## src/rtl/microseq_pkg.sv

```systemverilog
// Shared encodings for the microsequencer: state codes, opcodes and addrctl fields.
package microseq_pkg;

    localparam int CODE_W = 4;

    localparam logic [CODE_W-1:0] S_FETCH   = 4'd0;
    localparam logic [CODE_W-1:0] S_DECODE  = 4'd1;
    localparam logic [CODE_W-1:0] S_MEMADR  = 4'd2;
    localparam logic [CODE_W-1:0] S_MEMRD   = 4'd3;
    localparam logic [CODE_W-1:0] S_MEMWB   = 4'd4;
    localparam logic [CODE_W-1:0] S_MEMWR   = 4'd5;
    localparam logic [CODE_W-1:0] S_RTYPEEX = 4'd6;
    localparam logic [CODE_W-1:0] S_RTYPEWB = 4'd7;
    localparam logic [CODE_W-1:0] S_BEQEX   = 4'd8;
    localparam logic [CODE_W-1:0] S_JEX     = 4'd9;

    localparam logic [5:0] OP_RTYPE = 6'b000000;
    localparam logic [5:0] OP_LW    = 6'b100011;
    localparam logic [5:0] OP_SW    = 6'b101011;
    localparam logic [5:0] OP_BEQ   = 6'b000100;
    localparam logic [5:0] OP_J     = 6'b000010;

    localparam logic [1:0] AC_FETCH = 2'b00;
    localparam logic [1:0] AC_DISP1 = 2'b01;
    localparam logic [1:0] AC_DISP2 = 2'b10;
    localparam logic [1:0] AC_SEQ   = 2'b11;

endpackage

```

## src/rtl/microseq_dispatch.sv

```systemverilog
// Combinational dispatch ROMs: maps (sel, opcode) to a target state code.
// J is only a legal dispatch-1 target when MICROSEQ_JUMP_EN is defined.
module microseq_dispatch
    import microseq_pkg::*;
(
    input  logic [1:0]        sel,
    input  logic [5:0]        opcode,
    output logic [CODE_W-1:0] target,
    output logic              valid
);

    always_comb begin
        target = S_FETCH;
        valid  = 1'b0;
        case (sel)
            AC_DISP1: begin
                case (opcode)
                    OP_RTYPE: begin target = S_RTYPEEX; valid = 1'b1; end
                    OP_LW,
                    OP_SW:    begin target = S_MEMADR;  valid = 1'b1; end
                    OP_BEQ:   begin target = S_BEQEX;   valid = 1'b1; end
`ifdef MICROSEQ_JUMP_EN
                    OP_J:     begin target = S_JEX;     valid = 1'b1; end
`endif
                    default:  begin target = S_FETCH;   valid = 1'b0; end
                endcase
            end
            AC_DISP2: begin
                case (opcode)
                    OP_LW:   begin target = S_MEMRD; valid = 1'b1; end
                    OP_SW:   begin target = S_MEMWR; valid = 1'b1; end
                    default: begin target = S_FETCH; valid = 1'b0; end
                endcase
            end
            default: begin
                target = S_FETCH;
                valid  = 1'b0;
            end
        endcase
    end

endmodule

```

## src/rtl/microsequencer.sv

```systemverilog
// Multicycle-CPU microprogram sequencer with registered inst_done/illegal pulses.
// Optional jump support is enabled by defining MICROSEQ_JUMP_EN.
//
//   state   | meaning
//   0 FETCH | fetch instruction
//   1 DECODE| decode, dispatch-1
//   2 MEMADR| address calc, dispatch-2
//   3 MEMRD | memory read
//   4 MEMWB | load writeback
//   5 MEMWR | memory write
//   6 RTYPEEX | ALU execute
//   7 RTYPEWB | ALU writeback
//   8 BEQEX | branch compare
//   9 JEX   | jump (unreachable without MICROSEQ_JUMP_EN)
module microsequencer
    import microseq_pkg::*;
#(
    parameter int STATE_W = 4
)
(
    input  logic               clk,
    input  logic               rst_n,
    input  logic [1:0]         addrctl,
    input  logic [5:0]         opcode,
    input  logic               stall,
    output logic [STATE_W-1:0] state,
    output logic               inst_done,
    output logic               illegal
);

    localparam logic [STATE_W-1:0] ST_FETCH = STATE_W'(S_FETCH);
    localparam logic [STATE_W-1:0] ST_JEX   = STATE_W'(S_JEX);
    localparam logic [STATE_W-1:0] ST_ONE   = STATE_W'(1);

    logic [STATE_W-1:0] state_next;
    logic               bad_next;
    logic               inst_done_next;
    logic               illegal_next;
    logic               unreachable;
    logic [CODE_W-1:0]  disp_target;
    logic               disp_valid;

    microseq_dispatch u_dispatch (
        .sel    (addrctl),
        .opcode (opcode),
        .target (disp_target),
        .valid  (disp_valid)
    );

`ifdef MICROSEQ_JUMP_EN
    assign unreachable = (state > ST_JEX);
`else
    assign unreachable = (state >= ST_JEX);
`endif

    always_ff @(posedge clk or negedge rst_n) begin
        if (!rst_n) begin
            state     <= ST_FETCH;
            inst_done <= 1'b0;
            illegal   <= 1'b0;
        end else begin
            state     <= state_next;
            inst_done <= inst_done_next;
            illegal   <= illegal_next;
        end
    end

    always_comb begin
        state_next = state;
        bad_next   = 1'b0;
        if (!stall) begin
            if (unreachable) begin
                state_next = ST_FETCH;
                bad_next   = 1'b1;
            end else begin
                case (addrctl)
                    AC_FETCH: state_next = ST_FETCH;
                    AC_SEQ: begin
                        // Sequencing past the last microinstruction wraps with an error.
                        if (state == ST_JEX) begin
                            state_next = ST_FETCH;
                            bad_next   = 1'b1;
                        end else begin
                            state_next = state + ST_ONE;
                        end
                    end
                    default: begin
                        if (disp_valid) begin
                            state_next = STATE_W'(disp_target);
                        end else begin
                            state_next = ST_FETCH;
                            bad_next   = 1'b1;
                        end
                    end
                endcase
            end
        end
    end

    always_comb begin
        inst_done_next = 1'b0;
        illegal_next   = 1'b0;
        if (!stall) begin
            inst_done_next = (state != ST_FETCH) && (state_next == ST_FETCH);
            illegal_next   = bad_next;
        end
    end

endmodule

```

## config.mk

```make
export PLATFORM = ihp-sg13g2
export DESIGN_NAME = microsequencer
export DESIGN_NICKNAME = d
export VERILOG_FILES = /design/src/rtl/microseq_pkg.sv /design/src/rtl/microseq_dispatch.sv /design/src/rtl/microsequencer.sv
export SDC_FILE = /design/constraint.sdc
export NUM_CORES = 1
export LEC_CHECK = 0
export BUFFER_PORTS_ARGS = -buffer_cell sg13g2_buf_2
export CORE_AREA = 20 20 83 86
export CTS_CLUSTER_SIZE = 7
export DETAILED_ROUTE_END_ITERATION = 8
export DIE_AREA = 0 0 103 106
export PLACE_DENSITY_LB_ADDON = 0.15
export REMOVE_ABC_BUFFERS = 1
export SLEW_MARGIN = 20
export SYNTH_ARGS = -nofsm -noshare
export SYNTH_HDL_FRONTEND = slang
export SYNTH_SLANG_ARGS = --single-unit
```

## constraint.sdc

```tcl
create_clock -name clk -period 1.7 [get_ports clk]
set_input_delay 0.085 -clock clk [delete_from_list [all_inputs] [get_ports clk]]
set_output_delay 0.085 -clock clk [all_outputs]
set_load 0.05 [all_outputs]
```

==> report_table.html, run 1 <==
<table>
<tr><th>Metric</th><th>Value</th></tr>
<tr><th colspan="2">Die</th></tr>
<tr><td>Effective utilization at floorplan</td><td>21.1%</td></tr>
<tr><td>Cell Rows</td><td>16</td></tr>
<tr><td>Full die area</td><td>10900 sq um</td></tr>
<tr><td>Die boundary height</td><td>106 microns</td></tr>
<tr><td>Area of the core</td><td>3770 sq um</td></tr>
<tr><td>Tap cell instance count</td><td>0</td></tr>
<tr><td>Num ports</td><td>17</td></tr>
<tr><td>DIE WIDTH</td><td>103 microns</td></tr>
<tr><th colspan="2">Timing</th></tr>
<tr><td>Slew Limit Fails</td><td>0</td></tr>
<tr><td>Max-fanout violation count</td><td>0</td></tr>
<tr><td>Worst Slack Setup Final</td><td>699 ps</td></tr>
<tr><td>Worst slew pin tran</td><td>215 ps</td></tr>
<tr><td>Final Cycle Share</td><td>58.9%</td></tr>
<tr><td>Normalized max-slew margin</td><td>91.4%</td></tr>
<tr><td>RSZ-0062 raised after global routing</td><td>no</td></tr>
<tr><td>Maximum clock rate</td><td>0.999 GHz</td></tr>
<tr><td>Final Hold Vio Count</td><td>0</td></tr>
<tr><td>Worst hold-check slack</td><td>162 ps</td></tr>
<tr><td>Crit path time final</td><td>1000 ps</td></tr>
<tr><td>Sum of negative setup slack</td><td>0 ps</td></tr>
<tr><td>Max Clock Skew</td><td>2.33 ps</td></tr>
<tr><td>Finish-stage setup viols</td><td>0</td></tr>
<tr><th colspan="2">Place</th></tr>
<tr><td>Routability congestion estimate from global placement</td><td>0.497</td></tr>
<tr><td>DP Wirelength</td><td>1540 microns</td></tr>
<tr><td>Post-DP Area</td><td>942 sq um</td></tr>
<tr><td>Count of input and output buffers</td><td>16</td></tr>
<tr><td>Number of placed cells counting well taps</td><td>75</td></tr>
<tr><td>Setup slack after placement</td><td>654 ps</td></tr>
<tr><th colspan="2">Cells and area</th></tr>
<tr><td>Final net count</td><td>91</td></tr>
<tr><td>Post-route core utilization</td><td>25.7%</td></tr>
<tr><td>Filler cell count</td><td>282</td></tr>
<tr><td>Count of antenna diodes in the layout</td><td>0</td></tr>
<tr><td>Number of non-filler instances in the completed layout</td><td>78</td></tr>
<tr><td>Post-route cell area</td><td>969 sq um</td></tr>
<tr><td>Synthesis-to-finish area growth</td><td>21.6%</td></tr>
<tr><td>Share of layout cells above drive strength 1</td><td>25.6%</td></tr>
<tr><th colspan="2">Setup path</th></tr>
<tr><td>R2R setup slack</td><td>700 ps</td></tr>
<tr><td>Reg-to-Reg End</td><td>inst_done</td></tr>
<tr><td>Type of destination of the critical path</td><td>register</td></tr>
<tr><td>Required @ worst endpoint</td><td>1700 ps</td></tr>
<tr><td>Startpoint kind of the worst setup timing path</td><td>register</td></tr>
<tr><td>Biggest fanout along the worst timing path</td><td>7</td></tr>
<tr><td>Depth of the most critical reg-to-reg path</td><td>5</td></tr>
<tr><td>Critical Setup Path Class</td><td>register to register</td></tr>
<tr><td>Master of the slowest instance on the critical path</td><td>dfrbpq_1</td></tr>
<tr><td>Endpoint arrival time on the critical path</td><td>1000 ps</td></tr>
<tr><td>RR Startpoint</td><td>state[0]</td></tr>
<tr><td>Stage delay of the slowest cell on the critical path</td><td>260 ps</td></tr>
<tr><td>Crit-path cells</td><td>or3_1 -&gt; nand2_1 -&gt; nor2_1 -&gt; a221oi_1 -&gt; nor4_1</td></tr>
<tr><th colspan="2">CTS</th></tr>
<tr><td>Source-to-sink clock delay at the later pin of the worst-skew pair</td><td>140 ps</td></tr>
<tr><td>Count of instances resized after the clock tree is built</td><td>0</td></tr>
<tr><td>Clock-pin slew on the worst setup and hold paths</td><td>40 ps</td></tr>
<tr><td>Clock Path Buffers</td><td>2</td></tr>
<tr><td>H-tree level count</td><td>1</td></tr>
<tr><td>Hold-fix buffer count after cts</td><td>0</td></tr>
<tr><td>Post CTS Setup Buffer Count</td><td>0</td></tr>
<tr><td>Clock tree from TritonCTS</td><td>built</td></tr>
<tr><td>Clock net sink count</td><td>6</td></tr>
<tr><td>Number of buffers created by CTS</td><td>3</td></tr>
<tr><td>CTS Root Cell</td><td>buf_2</td></tr>
<tr><th colspan="2">Synth</th></tr>
<tr><td>Mapped Area</td><td>797 sq um</td></tr>
<tr><td>Most instantiated flip-flop cell in the synthesis netlist</td><td>dfrbpq_1</td></tr>
<tr><td>Cell types with the highest counts after synthesis</td><td>nand2_1, a21oi_1, dfrbpq_1, nand2b_1</td></tr>
<tr><td>Biggest area consumer among synthesized cells</td><td>dfrbpq_1</td></tr>
<tr><td>Count of state elements after synthesis</td><td>6</td></tr>
<tr><td>Share of the synthesized area in the top cell type</td><td>36.9%</td></tr>
<tr><td>Synthesized netlist cell count</td><td>59</td></tr>
<tr><td>Top cells by area, synth</td><td>dfrbpq_1, nand2_1, a21oi_1</td></tr>
<tr><td>Netlist cell types</td><td>22</td></tr>
<tr><td>Top-count cell post-synth</td><td>nand2_1</td></tr>
<tr><td>Number of synthesis warnings</td><td>1</td></tr>
<tr><td>Syn avg cell area</td><td>13.5 sq um</td></tr>
<tr><td>Share of the yosys chip area belonging to registers</td><td>36.9%</td></tr>
<tr><th colspan="2">Drt</th></tr>
<tr><td>Sum of routed wire length over all layers</td><td>1830 microns</td></tr>
<tr><td>Via/cell ratio</td><td>5.97</td></tr>
<tr><td>Remaining design rule violation count</td><td>0</td></tr>
<tr><td>1st-pass router iterations</td><td>4</td></tr>
<tr><td>Number of routed nets with antenna violations</td><td>0</td></tr>
<tr><td>Number of DRC markers after the initial detailed-route iteration</td><td>29</td></tr>
<tr><td>Wirelength per Cell</td><td>23.5 microns</td></tr>
<tr><td>Number of vias after detailed routing</td><td>466</td></tr>
<tr><th colspan="2">GRT</th></tr>
<tr><td>Number of antenna violations at the first check in global routing</td><td>0</td></tr>
<tr><td>First-pass GRT wire length</td><td>2900 microns</td></tr>
<tr><td>Total global-route track usage</td><td>2.52%</td></tr>
<tr><td>Via count of the first global-routing pass</td><td>486</td></tr>
<tr><td>Global route overflow</td><td>0</td></tr>
<tr><td>Largest net degree at the start of global routing</td><td>9</td></tr>
<tr><th colspan="2">Power</th></tr>
<tr><td>Leak pwr</td><td>175 nW</td></tr>
<tr><td>PD cells</td><td>365 nW/um^2</td></tr>
<tr><td>Highest ir drop seen on vdd</td><td>823 uV</td></tr>
<tr><td>Power consumption</td><td>0.354 mW</td></tr>
<tr><th colspan="2">Outcome</th></tr>
<tr><td>Outcome</td><td>complete, no violations</td></tr>
<tr><th colspan="2">Flow run</th></tr>
<tr><td>Count of max-cap constraint violations</td><td>0</td></tr>
<tr><th colspan="2">Min path</th></tr>
<tr><td>Path class of the lowest-slack min-delay path</td><td>primary input to async pin</td></tr>
</table>
## flip-flops by register name (all words and copies together) (netlist names)
signal,count
state,4
inst_done,1
illegal,1
## report_power, final
group          switching (mW)  internal [mW]
Clock                  0.0302         0.0346
Combinational          0.0478         0.0289
Sequential            0.00766          0.204
## worst max-delay path by stage
stage | to | cells after the start | startpoint
floorplan | inst_done | 5 | state[0]
global placement | inst_done | 6 | opcode[1]
detailed placement | inst_done | 6 | opcode[1]
CTS | inst_done | 5 | state[0]
global route | inst_done | 5 | state[0]
finish | inst_done | 5 | state[0]
## critical path, delay by kind of cell, from the launching register on
kind | cells | cell delay, ps
DFF | 1 | 260
and+or+nand+nor | 4 | 530
AOI/OAI and AO/OA | 1 | 70
## cells by family after synthesis
kind of cell | count (synthesis) | share of synthesized area (%)
and+or+nand+nor | 30 | 34.9
AOI/OAI and AO/OA | 15 | 19.8
DFF | 6 | 36.9
buffers and inverters | 6 | 4.33
xor gates and xnor gates | 1 | 1.82
muxes | 1 | 2.28
## final cells by class
cell class | count | area (sq um) | area share [%]
sequential | 6 | 294 | 30.3
clock buffer | 3 | 27.2 | 2.81
timing repair buffer | 17 | 152 | 15.7
multi-input combinational | 47 | 468 | 48.3
inverter | 5 | 27.2 | 2.81
## layout by cell type, fill, tap and decap left out
master	count
a21oi_1	6
a221oi_1	3
a22oi_1	3
and2_1	1
and3_1	1
buf_1	1
buf_2	19
dfrbpq_1	6
inv_1	5
mux2_1	1
nand2_1	8
nand2b_1	6
nand3b_1	1
nand4_1	1
nor2_1	5
nor2b_1	1
nor3_1	1
nor3_2	1
nor4_1	2
o21ai_1	3
or3_1	1
or4_1	1
xnor2_1	1
## metal layers
layer / wire length [microns] / global-route usage, % / vias up / share of wire (%)
Metal5: 0 / 0 / - / 0
Metal4: 18 / 0 / 0 / 0.98
Metal3: 881 / 4.02 / 4 / 48
Metal2: 933 / 6.44 / 208 / 51
Metal1: - / - / 254 / -
(Power assumes the default switching activity.)
==> run 2: changes to the inputs <==
- clock period: 1.7 -> 0.8 ns (I/O delays scaled with it)
==> run 2 against run 1 <==
Effect of this change:
- the flow now finishes with violations (negative setup slack)
- sequential cell count unchanged
- routed wire length rose by 9.3%
- via count grew 17%
- register-to-register slack worse by 780 ps
- first-iteration DRC count fell by 41%
- clock skew about the same
- largest cell class unchanged
- global-route usage rose by 0.096 points
- clock power is 110% higher
==> report_table.html, run 2 (synthesized netlist as in run 1, its figures left out) <==
<table>
<tr><th>Metric</th><th>Value</th></tr>
<tr><th colspan="2">Die</th></tr>
<tr><td>Full die area</td><td>10900 sq um</td></tr>
<tr><td>Cell Rows</td><td>16</td></tr>
<tr><td>Area of the core</td><td>3770 sq um</td></tr>
<tr><td>Effective utilization at floorplan</td><td>21.1%</td></tr>
<tr><td>DIE WIDTH</td><td>103 microns</td></tr>
<tr><td>Num ports</td><td>17</td></tr>
<tr><td>Die boundary height</td><td>106 microns</td></tr>
<tr><td>Tap cell instance count</td><td>0</td></tr>
<tr><th colspan="2">Timing</th></tr>
<tr><td>Slew Limit Fails</td><td>0</td></tr>
<tr><td>Maximum clock rate</td><td>1.13 GHz</td></tr>
<tr><td>Max-fanout violation count</td><td>0</td></tr>
<tr><td>Finish-stage setup viols</td><td>2</td></tr>
<tr><td>Normalized max-slew margin</td><td>91.9%</td></tr>
<tr><td>Worst Slack Setup Final</td><td>-81.3 ps</td></tr>
<tr><td>Final Cycle Share</td><td>110%</td></tr>
<tr><td>Max Clock Skew</td><td>2.39 ps</td></tr>
<tr><td>Worst slew pin tran</td><td>203 ps</td></tr>
<tr><td>Worst hold-check slack</td><td>125 ps</td></tr>
<tr><td>Final Hold Vio Count</td><td>0</td></tr>
<tr><td>RSZ-0062 raised after global routing</td><td>yes</td></tr>
<tr><td>Crit path time final</td><td>881 ps</td></tr>
<tr><th colspan="2">Cells and area</th></tr>
<tr><td>Filler cell count</td><td>272</td></tr>
<tr><td>Largest registers ranked by flip-flop count</td><td>state x4, illegal x1, inst_done x1</td></tr>
<tr><td>Final net count</td><td>120</td></tr>
<tr><td>Number of non-filler instances in the completed layout</td><td>107</td></tr>
<tr><td>Share of layout cells above drive strength 1</td><td>30.8%</td></tr>
<tr><td>Synthesis-to-finish area growth</td><td>58.5%</td></tr>
<tr><td>Count of antenna diodes in the layout</td><td>0</td></tr>
<tr><td>Post-route core utilization</td><td>33.5%</td></tr>
<tr><td>Flip-flop count of the largest register, all copies and words added</td><td>4</td></tr>
<tr><td>Top register by number of flip-flops</td><td>state</td></tr>
<tr><td>Most common cell after layout, fill and taps aside</td><td>buf_1</td></tr>
<tr><td>Most frequent cells in the layout</td><td>buf_1, buf_2, nand2_1</td></tr>
<tr><th colspan="2">Place</th></tr>
<tr><td>Count of input and output buffers</td><td>16</td></tr>
<tr><td>Routability congestion estimate from global placement</td><td>0.522</td></tr>
<tr><td>Number of placed cells counting well taps</td><td>102</td></tr>
<tr><td>DP Wirelength</td><td>1710 microns</td></tr>
<tr><th colspan="2">Drt</th></tr>
<tr><td>Sum of routed wire length over all layers</td><td>2000 microns</td></tr>
<tr><td>Metal2 wire length</td><td>1060 microns</td></tr>
<tr><td>Top routing layer in use</td><td>Metal3</td></tr>
<tr><td>Metal4 wire len</td><td>0 microns</td></tr>
<tr><td>Number of vias after detailed routing</td><td>546</td></tr>
<tr><td>Number of DRC markers after the initial detailed-route iteration</td><td>17</td></tr>
<tr><td>Wirelength per Cell</td><td>18.7 microns</td></tr>
<tr><td>Number of routed nets with antenna violations</td><td>0</td></tr>
<tr><td>1st-pass router iterations</td><td>2</td></tr>
<tr><td>Remaining design rule violation count</td><td>0</td></tr>
<tr><td>Via/cell ratio</td><td>5.10</td></tr>
<tr><td>Metal3 WL</td><td>947 microns</td></tr>
<tr><th colspan="2">Setup path</th></tr>
<tr><td>Critical Setup Path Class</td><td>register to register</td></tr>
<tr><td>Dominant delay contributor by cell family on the critical path</td><td>compound AO/OA/AOI/OAI gates</td></tr>
<tr><td>Reg-to-Reg End</td><td>inst_done</td></tr>
<tr><td>Biggest fanout along the worst timing path</td><td>5</td></tr>
<tr><td>Depth of the most critical reg-to-reg path</td><td>6</td></tr>
<tr><td>Crit-path cells</td><td>buf_1 -&gt; nand2b_1 -&gt; o21ai_1 -&gt; a22oi_1 -&gt; a221oi_1 -&gt; nor4_1</td></tr>
<tr><td>Required @ worst endpoint</td><td>820 ps</td></tr>
<tr><td>Type of destination of the critical path</td><td>register</td></tr>
<tr><td>Stage delay of the slowest cell on the critical path</td><td>210 ps</td></tr>
<tr><td>Endpoint arrival time on the critical path</td><td>900 ps</td></tr>
<tr><td>Number of buffers and inverters on the critical path</td><td>1</td></tr>
<tr><td>R2R setup slack</td><td>-80 ps</td></tr>
<tr><td>RR Startpoint</td><td>state[0]</td></tr>
<tr><td>Startpoint kind of the worst setup timing path</td><td>register</td></tr>
<tr><td>Master of the slowest instance on the critical path</td><td>dfrbpq_2</td></tr>
<tr><th colspan="2">Power</th></tr>
<tr><td>Leak pwr</td><td>160 nW</td></tr>
<tr><td>Highest ir drop seen on vdd</td><td>2050 uV</td></tr>
<tr><td>PD cells</td><td>634 nW/um^2</td></tr>
<tr><td>Power consumption</td><td>0.801 mW</td></tr>
<tr><th colspan="2">GRT</th></tr>
<tr><td>Total global-route track usage</td><td>2.62%</td></tr>
<tr><td>Number of antenna violations at the first check in global routing</td><td>0</td></tr>
<tr><td>Largest net degree at the start of global routing</td><td>9</td></tr>
<tr><td>First-pass GRT wire length</td><td>3100 microns</td></tr>
<tr><td>Via count of the first global-routing pass</td><td>529</td></tr>
<tr><td>Global route overflow</td><td>0</td></tr>
<tr><th colspan="2">CTS</th></tr>
<tr><td>Clock net sink count</td><td>6</td></tr>
<tr><td>H-tree level count</td><td>1</td></tr>
<tr><td>Source-to-sink clock delay at the later pin of the worst-skew pair</td><td>140 ps</td></tr>
<tr><td>CTS Root Cell</td><td>buf_2</td></tr>
<tr><td>Hold-fix buffer count after cts</td><td>0</td></tr>
<tr><td>Clock-pin slew on the worst setup and hold paths</td><td>40 ps</td></tr>
<tr><td>Clock tree from TritonCTS</td><td>built</td></tr>
<tr><td>Number of buffers created by CTS</td><td>3</td></tr>
<tr><td>Clock Path Buffers</td><td>2</td></tr>
<tr><th colspan="2">Flow run</th></tr>
<tr><td>Count of max-cap constraint violations</td><td>0</td></tr>
<tr><th colspan="2">Outcome</th></tr>
<tr><td>Violations in the final reports</td><td>negative setup slack</td></tr>
<tr><td>Outcome</td><td>finished with violations</td></tr>
<tr><th colspan="2">Min path</th></tr>
<tr><td>Path class of the lowest-slack min-delay path</td><td>primary input to async pin</td></tr>
</table>
## run 2: cell types whose count changed in the layout (fill, tap and decap cells not counted)
cell	before	now
a21oi_1	6	5
a21oi_2	0	1
buf_1	1	25
buf_2	19	21
buf_8	0	3
dfrbpq_1	6	3
dfrbpq_2	0	3
nand2_1	8	6
nand2_2	0	2
nand2b_1	6	5
nand2b_2	0	1
nor3_1	1	0
nor3_2	1	2
## run 2: where the power goes
part / total (mW) / internal, mW / switching (mW)
registers: 0.450 / 0.438 / 0.0120
clock network: 0.135 / 0.0734 / 0.0615
logic: 0.215 / 0.0983 / 0.117
total: 0.801 / 0.610 / 0.190
## run 2: worst register-to-register path, delay by kind of cell, from the launching register on
kind                   cells  stage delay (ps)
DFF                        1              210
AOI/OAI and AO/OA          3              360
and+or+nand+nor            2              120
buffers and inverters      1               70
## run 2: per-layer routing
layer	vias to the layer above	GRT usage [%]
Metal1	313	-
Metal4	0	0
Metal3	0	4.41
Metal2	233	6.34
Metal5	-	0
## run 2: area by class of cell
class	instances	area, sq um	share of cell area (%)
Clock buffer	3	27.2	2.16
Inverter	5	27.2	2.16
Multi-Input combinational cell	47	494	39.1
Sequential cell	6	299	23.7
Timing Repair Buffer	46	415	32.9
## run 2: timing repair
item                                    in CTS  in global routing
endpoints found under the setup margin       5                  5
resized for setup                            3                  9
setup buffers                                0                  3
pin swaps                                    8                 10
## run 2: through the flow
| step | setup WS [ps] | area, sq um | setup TNS [ps] |
|---|---|---|---|
| finish | -81.3 | 1260 | -126 |
| global route | -181 | 1260 | -427 |
| CTS | -152 | 1190 | -292 |
| detailed placement | -200 | 1160 | -600 |
| global placement | -211 | 1160 | -654 |
| floorplan | -232 | 789 | -646 |
## run 2: worst max-delay path by stage
stage               from   endpoint  slack [ps]  depth (start not counted)
4_1_cts         state[0]  inst_done        -150                          6
2_1_floorplan   state[0]  inst_done        -230                          5
3_5_place_dp   opcode[4]  inst_done        -200                          6
5_1_grt         state[0]  inst_done        -180                          6
3_3_place_gp   opcode[4]  inst_done        -210                          6
6_report        state[0]  inst_done         -80                          6
